<file path="src/rtl/booth_pkg.sv">
// booth_pkg: shared definitions for the radix-8 Booth recoder.
//   DIGIT_SPAN   : multiplier bits consumed per radix-8 digit (3).
//   booth_sel_t  : one-hot-or-zero select bundle {s, d, t, q, n} for one digit.
//   booth_groups : number of radix-8 digits needed for a given operand width.
package booth_pkg;

    localparam int unsigned DIGIT_SPAN = 3;

    typedef struct packed {
        logic s;   // |digit| == 1
        logic d;   // |digit| == 2
        logic t;   // |digit| == 3
        logic q;   // |digit| == 4
        logic n;   // digit sign (top bit of the 4-bit window)
    } booth_sel_t;

    function automatic int unsigned booth_groups(input int unsigned width);
        return (width + DIGIT_SPAN) / DIGIT_SPAN;
    endfunction

endpackage

</file>
<file path="src/rtl/booth_r8_enc_pipe_if.sv">
// booth_r8_enc_pipe_if: operand/result bundle for booth_r8_enc_pipe.
//   Input side : in_valid, in_ready, in_signed, in_mx[WIDTH], in_mc[WIDTH]
//   Output side: out_valid, out_ready, out_s/d/t/q/n[GROUPS], out_x3[WIDTH+2],
//                out_signed, and out_nz_cnt when BOOTH_NZCNT_EN is defined.
//   slave modport  : recoder view.
//   master modport : producer/consumer view (operand staging + PP generator).
interface booth_r8_enc_pipe_if
    import booth_pkg::*;
#(
    parameter int unsigned WIDTH = 32
);

    localparam int unsigned GROUPS = booth_groups(WIDTH);

    logic              in_valid;
    logic              in_ready;
    logic              in_signed;
    logic [WIDTH-1:0]  in_mx;
    logic [WIDTH-1:0]  in_mc;
    logic              out_valid;
    logic              out_ready;
    logic [GROUPS-1:0] out_s;
    logic [GROUPS-1:0] out_d;
    logic [GROUPS-1:0] out_t;
    logic [GROUPS-1:0] out_q;
    logic [GROUPS-1:0] out_n;
    logic [WIDTH+1:0]  out_x3;
    logic              out_signed;
`ifdef BOOTH_NZCNT_EN
    localparam int unsigned NZ_W = $clog2(GROUPS + 1);
    logic [NZ_W-1:0]   out_nz_cnt;
`endif

    modport slave (
        input  in_valid, in_signed, in_mx, in_mc, out_ready,
        output in_ready, out_valid, out_s, out_d, out_t, out_q, out_n,
               out_x3, out_signed
`ifdef BOOTH_NZCNT_EN
        , output out_nz_cnt
`endif
    );

    modport master (
        output in_valid, in_signed, in_mx, in_mc, out_ready,
        input  in_ready, out_valid, out_s, out_d, out_t, out_q, out_n,
               out_x3, out_signed
`ifdef BOOTH_NZCNT_EN
        , input out_nz_cnt
`endif
    );

endinterface

</file>
<file path="src/rtl/booth_r8_digit.sv">
// booth_r8_digit: combinational radix-8 Booth digit recoder.
//   grp_bits[3:0] : {m[3i+2], m[3i+1], m[3i], m[3i-1]} window of the multiplier.
//   sel           : one-hot-or-zero magnitude selects plus sign n = grp_bits[3].
module booth_r8_digit
    import booth_pkg::*;
(
    input  logic [3:0] grp_bits,
    output booth_sel_t sel
);

    logic w0;
    logic w1;
    logic w2;

    always_comb begin
        w0    = grp_bits[0] ^ grp_bits[1];
        w1    = grp_bits[1] ^ grp_bits[2];
        w2    = grp_bits[2] ^ grp_bits[3];
        sel   = '0;
        sel.s = w0 & ~w2;
        sel.d = w1 & ~w0;
        sel.t = w2 & w0;
        sel.q = w2 & ~w0 & ~w1;
        // 1111 yields a zero digit with n set; consumers ignore n when no magnitude is selected.
        sel.n = grp_bits[3];
    end

endmodule

</file>
<file path="src/rtl/booth_r8_enc_pipe.sv">
// booth_r8_enc_pipe: two-stage pipelined radix-8 Booth recoder with 3X multiple.
//   clk, rst_n : rising-edge clock, asynchronous active-low reset.
//   bus        : booth_r8_enc_pipe_if.slave
//                  in_*  : multiplier mx, multiplicand mc, signed mode (valid/ready)
//                  out_* : per-group s/d/t/q/n selects, x3 = 3*mc (WIDTH+2 bits),
//                          mode echo (valid/ready).
//   S1 registers operands; S2 registers recoded digits and 3X (latency 2).
//   Optional: BOOTH_NZCNT_EN adds out_nz_cnt, the count of nonzero digits.
module booth_r8_enc_pipe
    import booth_pkg::*;
#(
    parameter int unsigned WIDTH = 32
) (
    input  logic              clk,
    input  logic              rst_n,
    booth_r8_enc_pipe_if.slave bus
);

    localparam int unsigned GROUPS = booth_groups(WIDTH);
    // Bit 0 holds m[-1]; the window of the last group ends at bit DIGIT_SPAN*GROUPS.
    localparam int unsigned EXT_W  = DIGIT_SPAN * GROUPS + 1;
    localparam int unsigned X3_W   = WIDTH + 2;
`ifdef BOOTH_NZCNT_EN
    localparam int unsigned NZ_W   = $clog2(GROUPS + 1);
`endif

    logic adv1;
    logic adv2;

    logic              s1_valid_d,  s1_valid_q;
    logic              s1_signed_d, s1_signed_q;
    logic [WIDTH-1:0]  s1_mx_d,     s1_mx_q;
    logic [WIDTH-1:0]  s1_mc_d,     s1_mc_q;

    logic              s2_valid_d,  s2_valid_q;
    logic              s2_signed_d, s2_signed_q;
    logic [GROUPS-1:0] s2_s_d,      s2_s_q;
    logic [GROUPS-1:0] s2_d_d,      s2_d_q;
    logic [GROUPS-1:0] s2_t_d,      s2_t_q;
    logic [GROUPS-1:0] s2_q_d,      s2_q_q;
    logic [GROUPS-1:0] s2_n_d,      s2_n_q;
    logic [X3_W-1:0]   s2_x3_d,     s2_x3_q;
`ifdef BOOTH_NZCNT_EN
    logic [NZ_W-1:0]   s2_nz_d,     s2_nz_q;
    logic [NZ_W-1:0]   nz_c;
`endif

    logic              ext_bit;
    logic [EXT_W-1:0]  m_ext;
    booth_sel_t        sel [GROUPS];
    logic [GROUPS-1:0] sel_s, sel_d, sel_t, sel_q, sel_n;
    logic [X3_W-1:0]   xe;
    logic [X3_W-1:0]   x3_c;

    // Handshake: S2 frees when empty or draining; S1 frees when empty or moving into S2.
    always_comb begin
        adv2         = ~s2_valid_q | bus.out_ready;
        adv1         = ~s1_valid_q | adv2;
        bus.in_ready = adv1;
    end

    // Extended multiplier: m[-1] = 0, bits above the MSB follow the mode.
    always_comb begin
        ext_bit         = s1_signed_q & s1_mx_q[WIDTH-1];
        m_ext           = {EXT_W{ext_bit}};
        m_ext[0]        = 1'b0;
        m_ext[WIDTH:1]  = s1_mx_q;
    end

    for (genvar gi = 0; gi < GROUPS; gi++) begin : g_digit
        booth_r8_digit u_digit (
            .grp_bits (m_ext[DIGIT_SPAN*gi +: 4]),
            .sel      (sel[gi])
        );
    end

    always_comb begin
        sel_s = '0;
        sel_d = '0;
        sel_t = '0;
        sel_q = '0;
        sel_n = '0;
        for (int unsigned i = 0; i < GROUPS; i++) begin
            sel_s[i] = sel[i].s;
            sel_d[i] = sel[i].d;
            sel_t[i] = sel[i].t;
            sel_q[i] = sel[i].q;
            sel_n[i] = sel[i].n;
        end
    end

    // Two guard bits make 3*mc exact in both modes.
    always_comb begin
        xe   = s1_signed_q ? {{2{s1_mc_q[WIDTH-1]}}, s1_mc_q} : {2'b00, s1_mc_q};
        x3_c = (xe << 1) + xe;
    end

`ifdef BOOTH_NZCNT_EN
    always_comb begin
        nz_c = '0;
        for (int unsigned i = 0; i < GROUPS; i++) begin
            nz_c = nz_c + NZ_W'(sel_s[i] | sel_d[i] | sel_t[i] | sel_q[i]);
        end
    end
`endif

    always_comb begin
        s1_valid_d  = s1_valid_q;
        s1_signed_d = s1_signed_q;
        s1_mx_d     = s1_mx_q;
        s1_mc_d     = s1_mc_q;
        if (adv1) begin
            s1_valid_d = bus.in_valid;
            if (bus.in_valid) begin
                s1_signed_d = bus.in_signed;
                s1_mx_d     = bus.in_mx;
                s1_mc_d     = bus.in_mc;
            end
        end
    end

    always_comb begin
        s2_valid_d  = s2_valid_q;
        s2_signed_d = s2_signed_q;
        s2_s_d      = s2_s_q;
        s2_d_d      = s2_d_q;
        s2_t_d      = s2_t_q;
        s2_q_d      = s2_q_q;
        s2_n_d      = s2_n_q;
        s2_x3_d     = s2_x3_q;
`ifdef BOOTH_NZCNT_EN
        s2_nz_d     = s2_nz_q;
`endif
        if (adv2) begin
            s2_valid_d = s1_valid_q;
            if (s1_valid_q) begin
                s2_signed_d = s1_signed_q;
                s2_s_d      = sel_s;
                s2_d_d      = sel_d;
                s2_t_d      = sel_t;
                s2_q_d      = sel_q;
                s2_n_d      = sel_n;
                s2_x3_d     = x3_c;
`ifdef BOOTH_NZCNT_EN
                s2_nz_d     = nz_c;
`endif
            end
        end
    end

    always_ff @(posedge clk or negedge rst_n) begin
        if (!rst_n) begin
            s1_valid_q  <= 1'b0;
            s1_signed_q <= 1'b0;
            s1_mx_q     <= '0;
            s1_mc_q     <= '0;
            s2_valid_q  <= 1'b0;
            s2_signed_q <= 1'b0;
            s2_s_q      <= '0;
            s2_d_q      <= '0;
            s2_t_q      <= '0;
            s2_q_q      <= '0;
            s2_n_q      <= '0;
            s2_x3_q     <= '0;
`ifdef BOOTH_NZCNT_EN
            s2_nz_q     <= '0;
`endif
        end else begin
            s1_valid_q  <= s1_valid_d;
            s1_signed_q <= s1_signed_d;
            s1_mx_q     <= s1_mx_d;
            s1_mc_q     <= s1_mc_d;
            s2_valid_q  <= s2_valid_d;
            s2_signed_q <= s2_signed_d;
            s2_s_q      <= s2_s_d;
            s2_d_q      <= s2_d_d;
            s2_t_q      <= s2_t_d;
            s2_q_q      <= s2_q_d;
            s2_n_q      <= s2_n_d;
            s2_x3_q     <= s2_x3_d;
`ifdef BOOTH_NZCNT_EN
            s2_nz_q     <= s2_nz_d;
`endif
        end
    end

    always_comb begin
        bus.out_valid  = s2_valid_q;
        bus.out_signed = s2_signed_q;
        bus.out_s      = s2_s_q;
        bus.out_d      = s2_d_q;
        bus.out_t      = s2_t_q;
        bus.out_q      = s2_q_q;
        bus.out_n      = s2_n_q;
        bus.out_x3     = s2_x3_q;
`ifdef BOOTH_NZCNT_EN
        bus.out_nz_cnt = s2_nz_q;
`endif
    end

endmodule

</file>
<file path="src/flat_wrapper.sv">
// flat-port wrapper written by rule: the top's interface ports become plain ports
module booth_r8_enc_pipe_flat import booth_pkg::*;
#(
    parameter int unsigned WIDTH = 32
)
  (clk, rst_n, bus_in_valid, bus_in_signed, bus_in_mx, bus_in_mc, bus_out_ready, bus_in_ready, bus_out_valid, bus_out_s, bus_out_d, bus_out_t, bus_out_q, bus_out_n, bus_out_x3, bus_out_signed);
  booth_r8_enc_pipe_if #(.WIDTH(WIDTH)) bus_i ();
  input  logic clk;
  input  logic rst_n;
  input wire logic [$bits(bus_i.in_valid)-1:0] bus_in_valid;
  input wire logic [$bits(bus_i.in_signed)-1:0] bus_in_signed;
  input wire logic [$bits(bus_i.in_mx)-1:0] bus_in_mx;
  input wire logic [$bits(bus_i.in_mc)-1:0] bus_in_mc;
  input wire logic [$bits(bus_i.out_ready)-1:0] bus_out_ready;
  output wire logic [$bits(bus_i.in_ready)-1:0] bus_in_ready;
  output wire logic [$bits(bus_i.out_valid)-1:0] bus_out_valid;
  output wire logic [$bits(bus_i.out_s)-1:0] bus_out_s;
  output wire logic [$bits(bus_i.out_d)-1:0] bus_out_d;
  output wire logic [$bits(bus_i.out_t)-1:0] bus_out_t;
  output wire logic [$bits(bus_i.out_q)-1:0] bus_out_q;
  output wire logic [$bits(bus_i.out_n)-1:0] bus_out_n;
  output wire logic [$bits(bus_i.out_x3)-1:0] bus_out_x3;
  output wire logic [$bits(bus_i.out_signed)-1:0] bus_out_signed;
  assign bus_i.in_valid = bus_in_valid;
  assign bus_i.in_signed = bus_in_signed;
  assign bus_i.in_mx = bus_in_mx;
  assign bus_i.in_mc = bus_in_mc;
  assign bus_i.out_ready = bus_out_ready;
  assign bus_in_ready = bus_i.in_ready;
  assign bus_out_valid = bus_i.out_valid;
  assign bus_out_s = bus_i.out_s;
  assign bus_out_d = bus_i.out_d;
  assign bus_out_t = bus_i.out_t;
  assign bus_out_q = bus_i.out_q;
  assign bus_out_n = bus_i.out_n;
  assign bus_out_x3 = bus_i.out_x3;
  assign bus_out_signed = bus_i.out_signed;
  booth_r8_enc_pipe #(.WIDTH(WIDTH)) u_core (.clk(clk), .rst_n(rst_n), .bus(bus_i));
endmodule
</file>
<file path="config.mk">
export PLATFORM = asap7
export DESIGN_NAME = booth_r8_enc_pipe_flat
export DESIGN_NICKNAME = d
export VERILOG_FILES = /design/src/rtl/booth_pkg.sv /design/src/rtl/booth_r8_enc_pipe_if.sv /design/src/rtl/booth_r8_digit.sv /design/src/rtl/booth_r8_enc_pipe.sv /design/src/flat_wrapper.sv
export SDC_FILE = /design/constraint.sdc
export NUM_CORES = 1
export LEC_CHECK = 0
export BUFFER_PORTS_ARGS = -buffer_cell BUFx2_ASAP7_75t_R
export CORE_ASPECT_RATIO = 0.75
export CORE_MARGIN = 0.5
export CORE_UTILIZATION = 65
export CORNER = TC
export CTS_BUF_LIST = BUFx4_ASAP7_75t_R
export DETAILED_ROUTE_END_ITERATION = 8
export PLACE_DENSITY = 0.9
export SLEW_MARGIN = 20
export SYNTH_ARGS = -nofsm -noshare
export SYNTH_HDL_FRONTEND = slang
export SYNTH_SLANG_ARGS = --single-unit
</file>
<file path="constraint.sdc">
# times in ps, capacitances in fF
create_clock -name clk -period 540 [get_ports clk]
set_input_delay 0 -clock clk [delete_from_list [all_inputs] [get_ports clk]]
set_output_delay 0 -clock clk [all_outputs]
set_load 1 [all_outputs]
</file>
==> metrics, run 1 <==
outcome completed; first-pass detailed-route iteration total 4; detailed placement HPWL 2.31 mm; post-route clock period utilization 76.8%; worst clock skew 7.89 ps; number of DRC markers in iteration 0 374; residual antenna-violating net count after detailed routing 0; RR Startpoint u_core.s1_valid_q$_DFFE_PN0P_; path length in cells of the critical path 3; core region area 227 um2; final wirelength 3.88 mm; kind of cell adding the most delay to the critical path flip-flops; Crit. End Element output port; final std cell area, no fill 190 um2; Total Routing Usage GR 18.0%; hold violation total from the final report 0; number of buffer and inverter instances along the worst setup path 2; transition time at the pin with the least slew margin 231 ps; fraction of layout instances using a drive strength above 1 41.6%; worst setup path class reg -> out; Post-Syn Area 151 um2; count of nets after finishing 1699; Power Density 6800 nW/um2; data arrival at the endpoint of the critical path 414 ps; Antenna Cells 0; CTS max path bufs 2; number of hold buffers added after CTS 254; average wire per standard cell 2.23 um; register area share after synthesis 39.4%; most frequent standard cell in the layout excluding fill and tap cells BUFx2_ASAP7_75t_R; total via count in the routed design 13.3k; peak supply drop 2380 uV; worst reg2reg path endpoint u_core.s1_mc_q[27]$_DFFE_PN0P_; core utilization of the finished layout 83.7%; cell count after synthesis 1115; count of standard-cell rows 48; Reg clk slew, reported paths 31 ps; Hold Path Class in -> reg; via density per instance 7.66; minimum clock period after layout 414 ps; Congestion Overflow GR 0; minimum setup slack among reg-to-reg paths 139 ps; Maximum Capacitance Violations 0; worst hold margin 1.77 ps; post-synthesis average cell area 0.135 um2; H-tree depth 4; critical path's slowest cell DFFASRHQNx1_ASAP7_75t_R; top fanout value on the critical path 42; clock latency reported for the late side of the worst-skew pair 80 ps; total negative slack for setup checks 0 ps; Die Width 18.6 um; number of unique standard cell types used by synthesis 46; starting density of the core 66.4%; wire length of the first global-routing pass 6.05 mm; primary flip-flop cell chosen by synthesis mapping DFFASRHQNx1_ASAP7_75t_R; largest cells by area after synthesis DFFASRHQNx1_ASAP7_75t_R 39%, AO21x1_ASAP7_75t_R 5.9%, XNOR2x2_ASAP7_75t_R 5.0%; reg2reg path depth 6; series of cell instances along the critical path OR3x1 -> BUFx3 -> BUFx2; timing startpoint of the critical path u_core.s1_valid_q$_DFFE_PN0P_; flops & latches, synth 157; Worst Setup EP bus_in_ready; clock tree from TritonCTS built; buffers inserted during post-CTS setup optimization 0; unrepaired setup endpoints after global routing false; required time at the endpoint of the critical path 540 ps; delay of the slowest cell on the worst path 121 ps; number of setup violations in the final report 0; chip height 14.2 um; kind of start point of the critical path flip-flop; number of buffers created by CTS 17; die outline area 264 um2; pin count of the biggest net entering global routing 84; sinks on the clock net 157; warning count from the yosys run 1; remaining design rule violation count 0; leakage power figure 0.129 uW; CTS Root Buffer Type BUFx4_ASAP7_75t_R; vias in the first global route 12.1k; number of buffers added on ports 160; Final GP Congestion 0.587; final number of max-transition violations 0; area share of the largest cell type after synthesis 39.4%; top library cells by usage in the layout, fill and taps aside 414 x BUFx2_ASAP7_75t_R, 157 x DFFASRHQNx1_ASAP7_75t_R, 157 x TIEHIx1_ASAP7_75t_R, 147 x INVx1_ASAP7_75t_R, 102 x AO21x1_ASAP7_75t_R; Max Clk Rate 2410 MHz; number of top-level pins 161; largest area contributor in the synthesized netlist DFFASRHQNx1_ASAP7_75t_R; signed area change from the synthesized netlist to the final layout 26.1%; worst relative slew slack 27.9%; total cell area at the placement stage 167 um2; share of flip-flops with an asynchronous set or reset 100%
## kinds of logic after synthesis
group,share of synthesized area (%)
DFF,39.4
buffers and inverters,8.97
and+or+nand+nor,21.0
xor gates and xnor gates,7.48
other,0.0290
AOI/OAI and AO/OA,23.1
## metrics by stage
stage | setup slack, ps | std cells | total power (uW)
3_5_place_dp | 160 | 1451 | 1010
2_1_floorplan | 214 | 1271 | 895
3_3_place_gp | 163 | 1451 | 1000
6_report | 126 | 1739 | 1290
5_1_grt | 115 | 1739 | 1330
4_1_cts | 136 | 1737 | 1280
## per-layer routing
metal / wire [um] / vias to the layer above / track usage (%)
M7: 0 / - / 0
M6: 1 / 0 / 0
M5: 118 / 2 / 3.61
M4: 656 / 170 / 5.13
M3: 2000 / 1482 / 39.0
M2: 1100 / 6960 / 40.1
M1: - / 4707 / -
## worst register-to-register path, stage by stage, from the launching register on
cell	delay (ps)
DFFASRHQNx1_ASAP7_75t_R	124
OR3x1_ASAP7_75t_R	74
BUFx3_ASAP7_75t_R	81
AND3x1_ASAP7_75t_R	52
BUFx2_ASAP7_75t_R	20
AO21x1_ASAP7_75t_R	15
BUFx2_ASAP7_75t_R	20
## state kept, by name, indices dropped and copies added (netlist names)
signal,flops
u_core.bus.out_d,11
u_core.bus.out_n,11
u_core.bus.out_q,11
u_core.bus.out_s,11
u_core.bus.out_signed,1
u_core.bus.out_t,11
u_core.bus.out_valid,1
u_core.bus.out_x3,34
u_core.s1_mc_q,32
u_core.s1_mx_q,32
u_core.s1_signed_q,1
u_core.s1_valid_q,1
## worst min-delay path by stage
stage,startpoint,end,cells past startpoint
CTS,bus_in_mc[13],u_core.s1_mc_q[13]$_DFFE_PN0P_,6
detailed placement,bus_out_ready,u_core.bus.out_valid$_DFFE_PN0P_,2
floorplan,rst_n,u_core.bus.out_d[0]$_DFFE_PN0P_,0
finish,bus_in_mc[13],u_core.s1_mc_q[13]$_DFFE_PN0P_,6
global placement,bus_out_ready,u_core.bus.out_valid$_DFFE_PN0P_,2
global route,bus_in_mx[21],u_core.s1_mx_q[21]$_DFFE_PN0P_,6
## where the power goes
group,switching (uW),internal [uW]
sequential,106,397
combinational,251,305
clock,155,80.6
## synth_stat cells (6+ instances only)
cell and number:
OA22x2_ASAP7_75t_R 18, AO21x1_ASAP7_75t_R 102, BUFx2_ASAP7_75t_R 75, OAI22x1_ASAP7_75t_R 15, INVx1_ASAP7_75t_R 147, AOI21x1_ASAP7_75t_R 26
OR4x1_ASAP7_75t_R 38, AOI22x1_ASAP7_75t_R 7, XOR2x2_ASAP7_75t_R 19, DFFASRHQNx1_ASAP7_75t_R 157, OA21x2_ASAP7_75t_R 70, OR2x2_ASAP7_75t_R 7
XNOR2x2_ASAP7_75t_R 47, NOR2x1_ASAP7_75t_R 22, AND3x1_ASAP7_75t_R 77, OR5x1_ASAP7_75t_R 18, OR3x1_ASAP7_75t_R 71, AND4x1_ASAP7_75t_R 8
OA211x2_ASAP7_75t_R 21, NAND2x1_ASAP7_75t_R 67, AO22x1_ASAP7_75t_R 7, AO221x1_ASAP7_75t_R 6, OAI21x1_ASAP7_75t_R 20, AND2x2_ASAP7_75t_R 25
## cell type report
type	instances	area [um2]
multi-input cells	721	77.8
repair buffers	426	31.6
inverters	150	6.65
tie cells	157	6.87
flip-flops and latches	157	59.5
clock inverters	14	3.13
fillers	875	37.2
clock buffers	18	1.84
well taps	96	2.80
(Power assumes the default switching activity.)
==> run 2, diff against run 1 <==
--- a/config.mk
+++ b/config.mk
@@ -8,11 +8,11 @@
 export BUFFER_PORTS_ARGS = -buffer_cell BUFx2_ASAP7_75t_R
 export CORE_ASPECT_RATIO = 0.75
 export CORE_MARGIN = 0.5
-export CORE_UTILIZATION = 65
+export CORE_UTILIZATION = 54
 export CORNER = TC
 export CTS_BUF_LIST = BUFx4_ASAP7_75t_R
 export DETAILED_ROUTE_END_ITERATION = 8
-export PLACE_DENSITY = 0.9
+export PLACE_DENSITY = 0.8
 export SLEW_MARGIN = 20
 export SYNTH_ARGS = -nofsm -noshare
 export SYNTH_HDL_FRONTEND = slang
==> constraint.sdc (replaced) <==
# times in ps, capacitances in fF
create_clock -name clk -period 379 [get_ports clk]
set_input_delay 0 -clock clk [delete_from_list [all_inputs] [get_ports clk]]
set_output_delay 0 -clock clk [all_outputs]
set_load 1 [all_outputs]
==> run 2 against run 1 <==
  * The flow now finishes with violations (setup timing)
  * Critical path depth is 3 higher
  * Design area is 1.4% higher
  * Power is 40% higher
  * Sequential power is 35% higher
  * Non-clock buffer count is 48 higher
  * Critical path type is now reg -> reg
==> metrics, run 2 (synthesized netlist as in run 1, its figures left out) <==
final std cells w/o fill 1797 (was 1739); detailed placement HPWL 2.46 mm (was 2.31 mm); most frequent standard cell in the layout excluding fill and tap cells BUFx2_ASAP7_75t_R (unchanged); hold violation total from the final report 0 (unchanged); Final GP Congestion 0.610 (was 0.587); chip height 15.5 um (was 14.2 um); number of buffers added on ports 160 (unchanged); quantity of gates resized following cts 0; RR Startpoint u_core.bus.out_valid$_DFFE_PN0P_ (was u_core.s1_valid_q$_DFFE_PN0P_); top fanout value on the critical path 69 (was 42); timing startpoint of the critical path u_core.bus.out_valid$_DFFE_PN0P_ (was u_core.s1_valid_q$_DFFE_PN0P_); number of top-level pins 161 (unchanged); Power Density 9400 nW/um2 (was 6800 nW/um2); peak supply drop 3070 uV (was 2380 uV); final wirelength 3.57 mm (was 3.88 mm); minimum setup slack among reg-to-reg paths -8 ps (was 139 ps); series of cell instances along the critical path NOR2x1 -> BUFx3 -> NOR2x1 -> BUFx6f -> OA211x2 -> AOI21x1 (was OR3x1 -> BUFx3 -> BUFx2); outcome finished, violations left (was completed); Top cell by count, worst path NOR2x1_ASAP7_75t_R; vias in the first global route 11.8k (was 12.1k); net switching component of the power 692 uW (was 512 uW); wire length of the first global-routing pass 5.73 mm (was 6.05 mm); via density per instance 7.22 (was 7.66); Max Clk Rate 2590 MHz; switching power share of the total 38.1% (was 39.5%); flip-flop count of the largest register after layout 34 (unchanged); total cell area at the placement stage 170 um2 (was 167 um2); clock share of power 16.2% (was 18.2%); Cell Int Power 1120 uW (was 783 uW); first-pass detailed-route iteration total 4 (unchanged); transition time at the pin with the least slew margin 261 ps (was 231 ps); remaining design rule violation count 0 (unchanged); worst setup margin -7.83 ps (was 126 ps); Crit. End Element flip-flop (was output port); Reg clk slew, reported paths 26 ps (was 31 ps); critical path's slowest cell OA211x2_ASAP7_75t_R (was DFFASRHQNx1_ASAP7_75t_R); total negative slack for setup checks -23.2 ps (was 0 ps); Antenna Cells 0 (unchanged); data arrival at the endpoint of the critical path 447 ps (was 414 ps); worst setup path class reg -> reg (was reg -> out); starting density of the core 54.9% (was 66.4%); count of nets after finishing 1747 (was 1699); delay of the slowest cell on the worst path 96 ps (was 121 ps); count of standard-cell rows 53 (was 48); sequential share of power 37.4% (was 38.9%); residual antenna-violating net count after detailed routing 0 (unchanged); buffers inserted during post-CTS setup optimization 0 (unchanged); failing checks setup timing; top library cells by usage in the layout, fill and taps aside 426 x BUFx2_ASAP7_75t_R, 157 x DFFASRHQNx1_ASAP7_75t_R, 157 x TIEHIx1_ASAP7_75t_R, 147 x INVx1_ASAP7_75t_R, 102 x AO21x1_ASAP7_75t_R (was 414 x BUFx2_ASAP7_75t_R, 157 x DFFASRHQNx1_ASAP7_75t_R, 157 x TIEHIx1_ASAP7_75t_R, 147 x INVx1_ASAP7_75t_R, 102 x AO21x1_ASAP7_75t_R); final number of max-transition violations 0 (unchanged); clock latency reported for the late side of the worst-skew pair 80 ps (about the same); fraction of power consumed by combinational cells 46.3% (was 42.9%); signed area change from the synthesized netlist to the final layout 27.8% (was 26.1%); worst relative slew slack 18.4% (was 27.9%); number of setup violations in the final report 4 (was 0); average wire per standard cell 1.98 um (was 2.23 um); number of buffers created by CTS 17 (unchanged); minimum clock period after layout 387 ps; Power, Total 1810 uW (was 1290 uW); Hold Path Class in -> reg (unchanged); worst slack at placement 35.4 ps (was 160 ps); CTS max path bufs 2 (unchanged); post-route clock period utilization 102%; sinks on the clock net 157 (unchanged); Cells after DPL 1498 (was 1451); source of the worst hold timing path bus_in_mc[29] (was bus_in_mc[13]); required time at the endpoint of the critical path 439 ps (was 540 ps); total via count in the routed design 13.0k (was 13.3k); pin count of the biggest net entering global routing 79 (was 84); core region area 275 um2 (was 227 um2); CTS Root Buffer Type BUFx4_ASAP7_75t_R (unchanged); Congestion Overflow GR 0 (unchanged); H-tree depth 4 (unchanged); Maximum Capacitance Violations 0 (unchanged); fraction of layout instances using a drive strength above 1 43.2% (was 41.6%); unrepaired setup endpoints after global routing false (unchanged); leakage power figure 0.133 uW (was 0.129 uW); worst clock skew 6.39 ps (was 7.89 ps); number of DRC markers in iteration 0 363 (was 374); die outline area 314 um2 (was 264 um2); Die Width 20.3 um (was 18.6 um); final std cell area, no fill 193 um2 (was 190 um2); kind of start point of the critical path flip-flop (unchanged); Total Routing Usage GR 14.0% (was 18.0%); clock tree from TritonCTS built (unchanged)
## run 2: cell type report
type | count | area, um2
Fill cell | 1350 | 82.2
Multi-Input combinational cell | 721 | 77.8
Sequential cell | 157 | 59.5
Timing Repair Buffer | 474 | 35.7
Tie cell | 157 | 6.87
Inverter | 150 | 6.65
Tap cell | 106 | 3.09
Clock buffer | 18 | 1.84
Clock inverter | 14 | 1.37
## run 2: worst paths after layout
path | to | depth (start not counted)
max | u_core.bus.out_d[8]$_DFFE_PN0P_ | 6
min | u_core.s1_mc_q[29]$_DFFE_PN0P_ | 6
max reg2reg | u_core.bus.out_d[8]$_DFFE_PN0P_ | 6
min reg2reg | u_core.bus.out_t[1]$_DFFE_PN0P_ | 1
max in group asynchronous | u_core.s1_mc_q[13]$_DFFE_PN0P_ | 7
min in group asynchronous | u_core.bus.out_x3[22]$_DFFE_PN0P_ | 7
## run 2: timing repair
item / 4_1_cts / 5_1_grt
endpoints found under the hold margin: 226 / 7
endpoints found under the setup margin: 0 / 1
hold buffers: 260 / 7
## run 2: metal layers
| metal | routed length (um) | vias up | track usage, % |
|---|---|---|---|
| M1 | - | 4803 | - |
| M6 | 0 | 0 | 0 |
| M4 | 528 | 131 | 4.01 |
| M7 | 0 | - | 0 |
| M5 | 82 | 2 | 2.90 |
| M2 | 1250 | 6959 | 35.3 |
| M3 | 1710 | 1083 | 26.6 |
## run 2: per-stage QoR
stage | hold slack [ps] | util (%)
after global placement | 2.52 | 61.9
after global routing | 0.159 | 70.1
after CTS | 0.0469 | 69.9
after detailed placement | 2.40 | 61.9
after floorplan | -21.2 | -
final | 3.90 | 70.1
## run 2: power by group through the flow
| stage | logic [uW] | clock network, uW | registers (uW) |
|---|---|---|---|
| after detailed placement | 769 | 0 | 690 |
| after global placement | 764 | 0 | 687 |
| after floorplan | 616 | 0 | 659 |
| after CTS | 833 | 295 | 677 |
| after global routing | 878 | 311 | 686 |
| final | 840 | 295 | 678 |
## run 2: critical path: cells and delay by family, from the launching register on
family | cells | cell delay (ps)
flops | 1 | 77
compound gates | 2 | 111
buf+inv | 2 | 71
simple gates | 2 | 44
==> run 3, diff against run 2 <==
==> constraint.sdc (replaced) <==
# times in ps, capacitances in fF
create_clock -name clk -period 379 [get_ports clk]
set_input_delay 18.95 -clock clk [delete_from_list [all_inputs] [get_ports clk]]
set_output_delay 18.95 -clock clk [all_outputs]
set_load 1 [all_outputs]
==> run 3 against run 2 <==
  * The run now ends clean
  * Sequential share of layout area is 1.0 points higher
  * Die area stayed put
  * Worst hold slack better by 0.68 ps
==> metrics, run 3 (synthesized netlist as in run 1, its figures left out) <==
number of DRC markers in iteration 0 427 (was 363); fraction of layout instances using a drive strength above 1 40.3% (was 43.2%); clock latency reported for the late side of the worst-skew pair 80 ps (about the same); Maximum Capacitance Violations 0 (unchanged); kind of start point of the critical path flip-flop (unchanged); Antenna Cells 0 (unchanged); remaining design rule violation count 0 (unchanged); outcome completed (was finished, violations left); post-route clock period utilization 94.9% (was 102%); top fanout value on the critical path 69 (unchanged); via density per instance 7.34 (was 7.22); final std cell area, no fill 187 um2 (was 193 um2); top library cells by usage in the layout, fill and taps aside 344 x BUFx2_ASAP7_75t_R, 157 x DFFASRHQNx1_ASAP7_75t_R, 157 x TIEHIx1_ASAP7_75t_R, 147 x INVx1_ASAP7_75t_R, 102 x AO21x1_ASAP7_75t_R (was 426 x BUFx2_ASAP7_75t_R, 157 x DFFASRHQNx1_ASAP7_75t_R, 157 x TIEHIx1_ASAP7_75t_R, 147 x INVx1_ASAP7_75t_R, 102 x AO21x1_ASAP7_75t_R); H-tree depth 4 (unchanged); chip height 15.5 um (unchanged); Max Clk Rate 2780 MHz (was 2590 MHz); pin count of the biggest net entering global routing 70 (was 79); final wirelength 3.51 mm (was 3.57 mm); total negative slack for setup checks 0 ps (was -23.2 ps); leakage power figure 0.127 uW (was 0.133 uW); final std cells w/o fill 1715 (was 1797); delay of the slowest cell on the worst path 86 ps (was 96 ps); worst relative slew slack 40.0% (was 18.4%); clock tree from TritonCTS built (unchanged); starting density of the core 54.9% (unchanged); RR Startpoint u_core.bus.out_valid$_DFFE_PN0P_ (unchanged); required time at the endpoint of the critical path 440 ps (was 439 ps); unrepaired setup endpoints after global routing false (unchanged); total cell area at the placement stage 170 um2 (about the same); detailed placement HPWL 2.43 mm (was 2.46 mm); Final GP Congestion 0.619 (was 0.610); critical path's slowest cell OA211x2_ASAP7_75t_R (unchanged); worst hold margin 4.57 ps (was 3.90 ps); Reg clk slew, reported paths 26 ps (about the same); timing startpoint of the critical path u_core.bus.out_valid$_DFFE_PN0P_ (unchanged); hold violation total from the final report 0 (unchanged); source of the worst hold timing path bus_in_mx[7] (was bus_in_mc[29]); Hold Path Class in -> reg (unchanged); Total Routing Usage GR 13.5% (was 14.0%); count of nets after finishing 1665 (was 1747); number of setup violations in the final report 0 (was 4); signed area change from the synthesized netlist to the final layout 23.7% (was 27.8%); peak supply drop 2890 uV (was 3070 uV); Power Density 9560 nW/um2 (was 9400 nW/um2); final number of max-transition violations 0 (unchanged); Top cell by count, worst path NOR2x1_ASAP7_75t_R (unchanged); vias in the first global route 11.4k (was 11.8k); residual antenna-violating net count after detailed routing 0 (unchanged); number of buffers created by CTS 17 (unchanged); buffers inserted during post-CTS setup optimization 0 (unchanged); sinks on the clock net 157 (unchanged); die outline area 314 um2 (unchanged); transition time at the pin with the least slew margin 192 ps (was 261 ps); number of top-level pins 161 (unchanged); wire length of the first global-routing pass 5.51 mm (was 5.73 mm); first-pass detailed-route iteration total 4 (unchanged); Power, Total 1790 uW (was 1810 uW); most frequent standard cell in the layout excluding fill and tap cells BUFx2_ASAP7_75t_R (unchanged); Die Width 20.3 um (unchanged); Crit. End Element flip-flop (unchanged); total via count in the routed design 12.6k (was 13.0k); Cells after DPL 1498 (unchanged); CTS Root Buffer Type BUFx4_ASAP7_75t_R (unchanged); flip-flop count of the largest register after layout 34 (unchanged); Congestion Overflow GR 0 (unchanged); worst setup path class reg -> reg (unchanged); series of cell instances along the critical path NOR2x1 -> BUFx3 -> NOR2x1 -> BUFx6f -> OA211x2 -> AOI21x1 (unchanged); count of standard-cell rows 53 (unchanged); CTS max path bufs 2 (unchanged); minimum clock period after layout 359 ps (was 387 ps); core region area 275 um2 (unchanged); worst clock skew 6.29 ps (was 6.39 ps); data arrival at the endpoint of the critical path 420 ps (was 447 ps); number of buffers added on ports 160 (unchanged); average wire per standard cell 2.05 um (was 1.98 um)
[run 3: final cells by class]
class                      instances  area [um2]
clock buffer                      18        1.84
clock inverter                    14        1.17
fill                            1368        88.4
inverter                         150        6.65
multi-input combinational        721        77.8
sequential                       157        59.5
tap                              106        3.09
tie                              157        6.87
timing repair buffer             392        29.8
[run 3: layer usage]
metal,vias to the layer above,part of all wire [%],global-route usage (%),routed length [um]
M7,-,0,0,0
M6,0,0,0,0
M5,0,2.3,2.73,80
M4,115,15,4.26,514
M3,1015,47,25.8,1660
M2,6812,36,33.9,1260
M1,4638,-,-,-
[run 3: worst max-delay path: cells and delay by family (launching register included)]
kind / cells / cell delay [ps]
buffers and inverters: 2 / 74
and+or+nand+nor: 2 / 43
AOI/OAI and AO/OA: 2 / 101
DFF: 1 / 77
[run 3: timing repair]
item | 4_1_cts | 5_1_grt
resized for setup | 0 | 0
hold buffers | 171 | 14
endpoints found under the hold margin | 108 | 13
[run 3: final timing paths]
path	endpoint	slack (ps)	cells after the start
worst min register to register	u_core.bus.out_t[1]$_DFFE_PN0P_	55	1
max in group asynchronous	u_core.bus.out_s[1]$_DFFE_PN0P_	282	5
worst min-delay path	u_core.s1_mx_q[7]$_DFFE_PN0P_	5	5
worst max-delay path	u_core.bus.out_d[8]$_DFFE_PN0P_	20	6
worst max register to register	u_core.bus.out_d[8]$_DFFE_PN0P_	20	6
min in group asynchronous	u_core.s1_mc_q[15]$_DFFE_PN0P_	9	5
[run 3: through the flow]
| stage | util, % | setup WS, ps |
|---|---|---|
| after floorplan | - | 53.5 |
| after global placement | 61.9 | 38.3 |
| after detailed placement | 61.9 | 36.7 |
| after CTS | 67.5 | 31.2 |
| after global routing | 67.9 | 22.6 |
| final | 67.9 | 19.5 |
[run 3: power breakdown]
group          leakage, uW  internal (uW)  total, uW  switching, uW
combinational       0.0959            433        813            379
clock              0.00348            102        294            193
sequential          0.0274            567        678            111
total                0.127           1100       1790            684
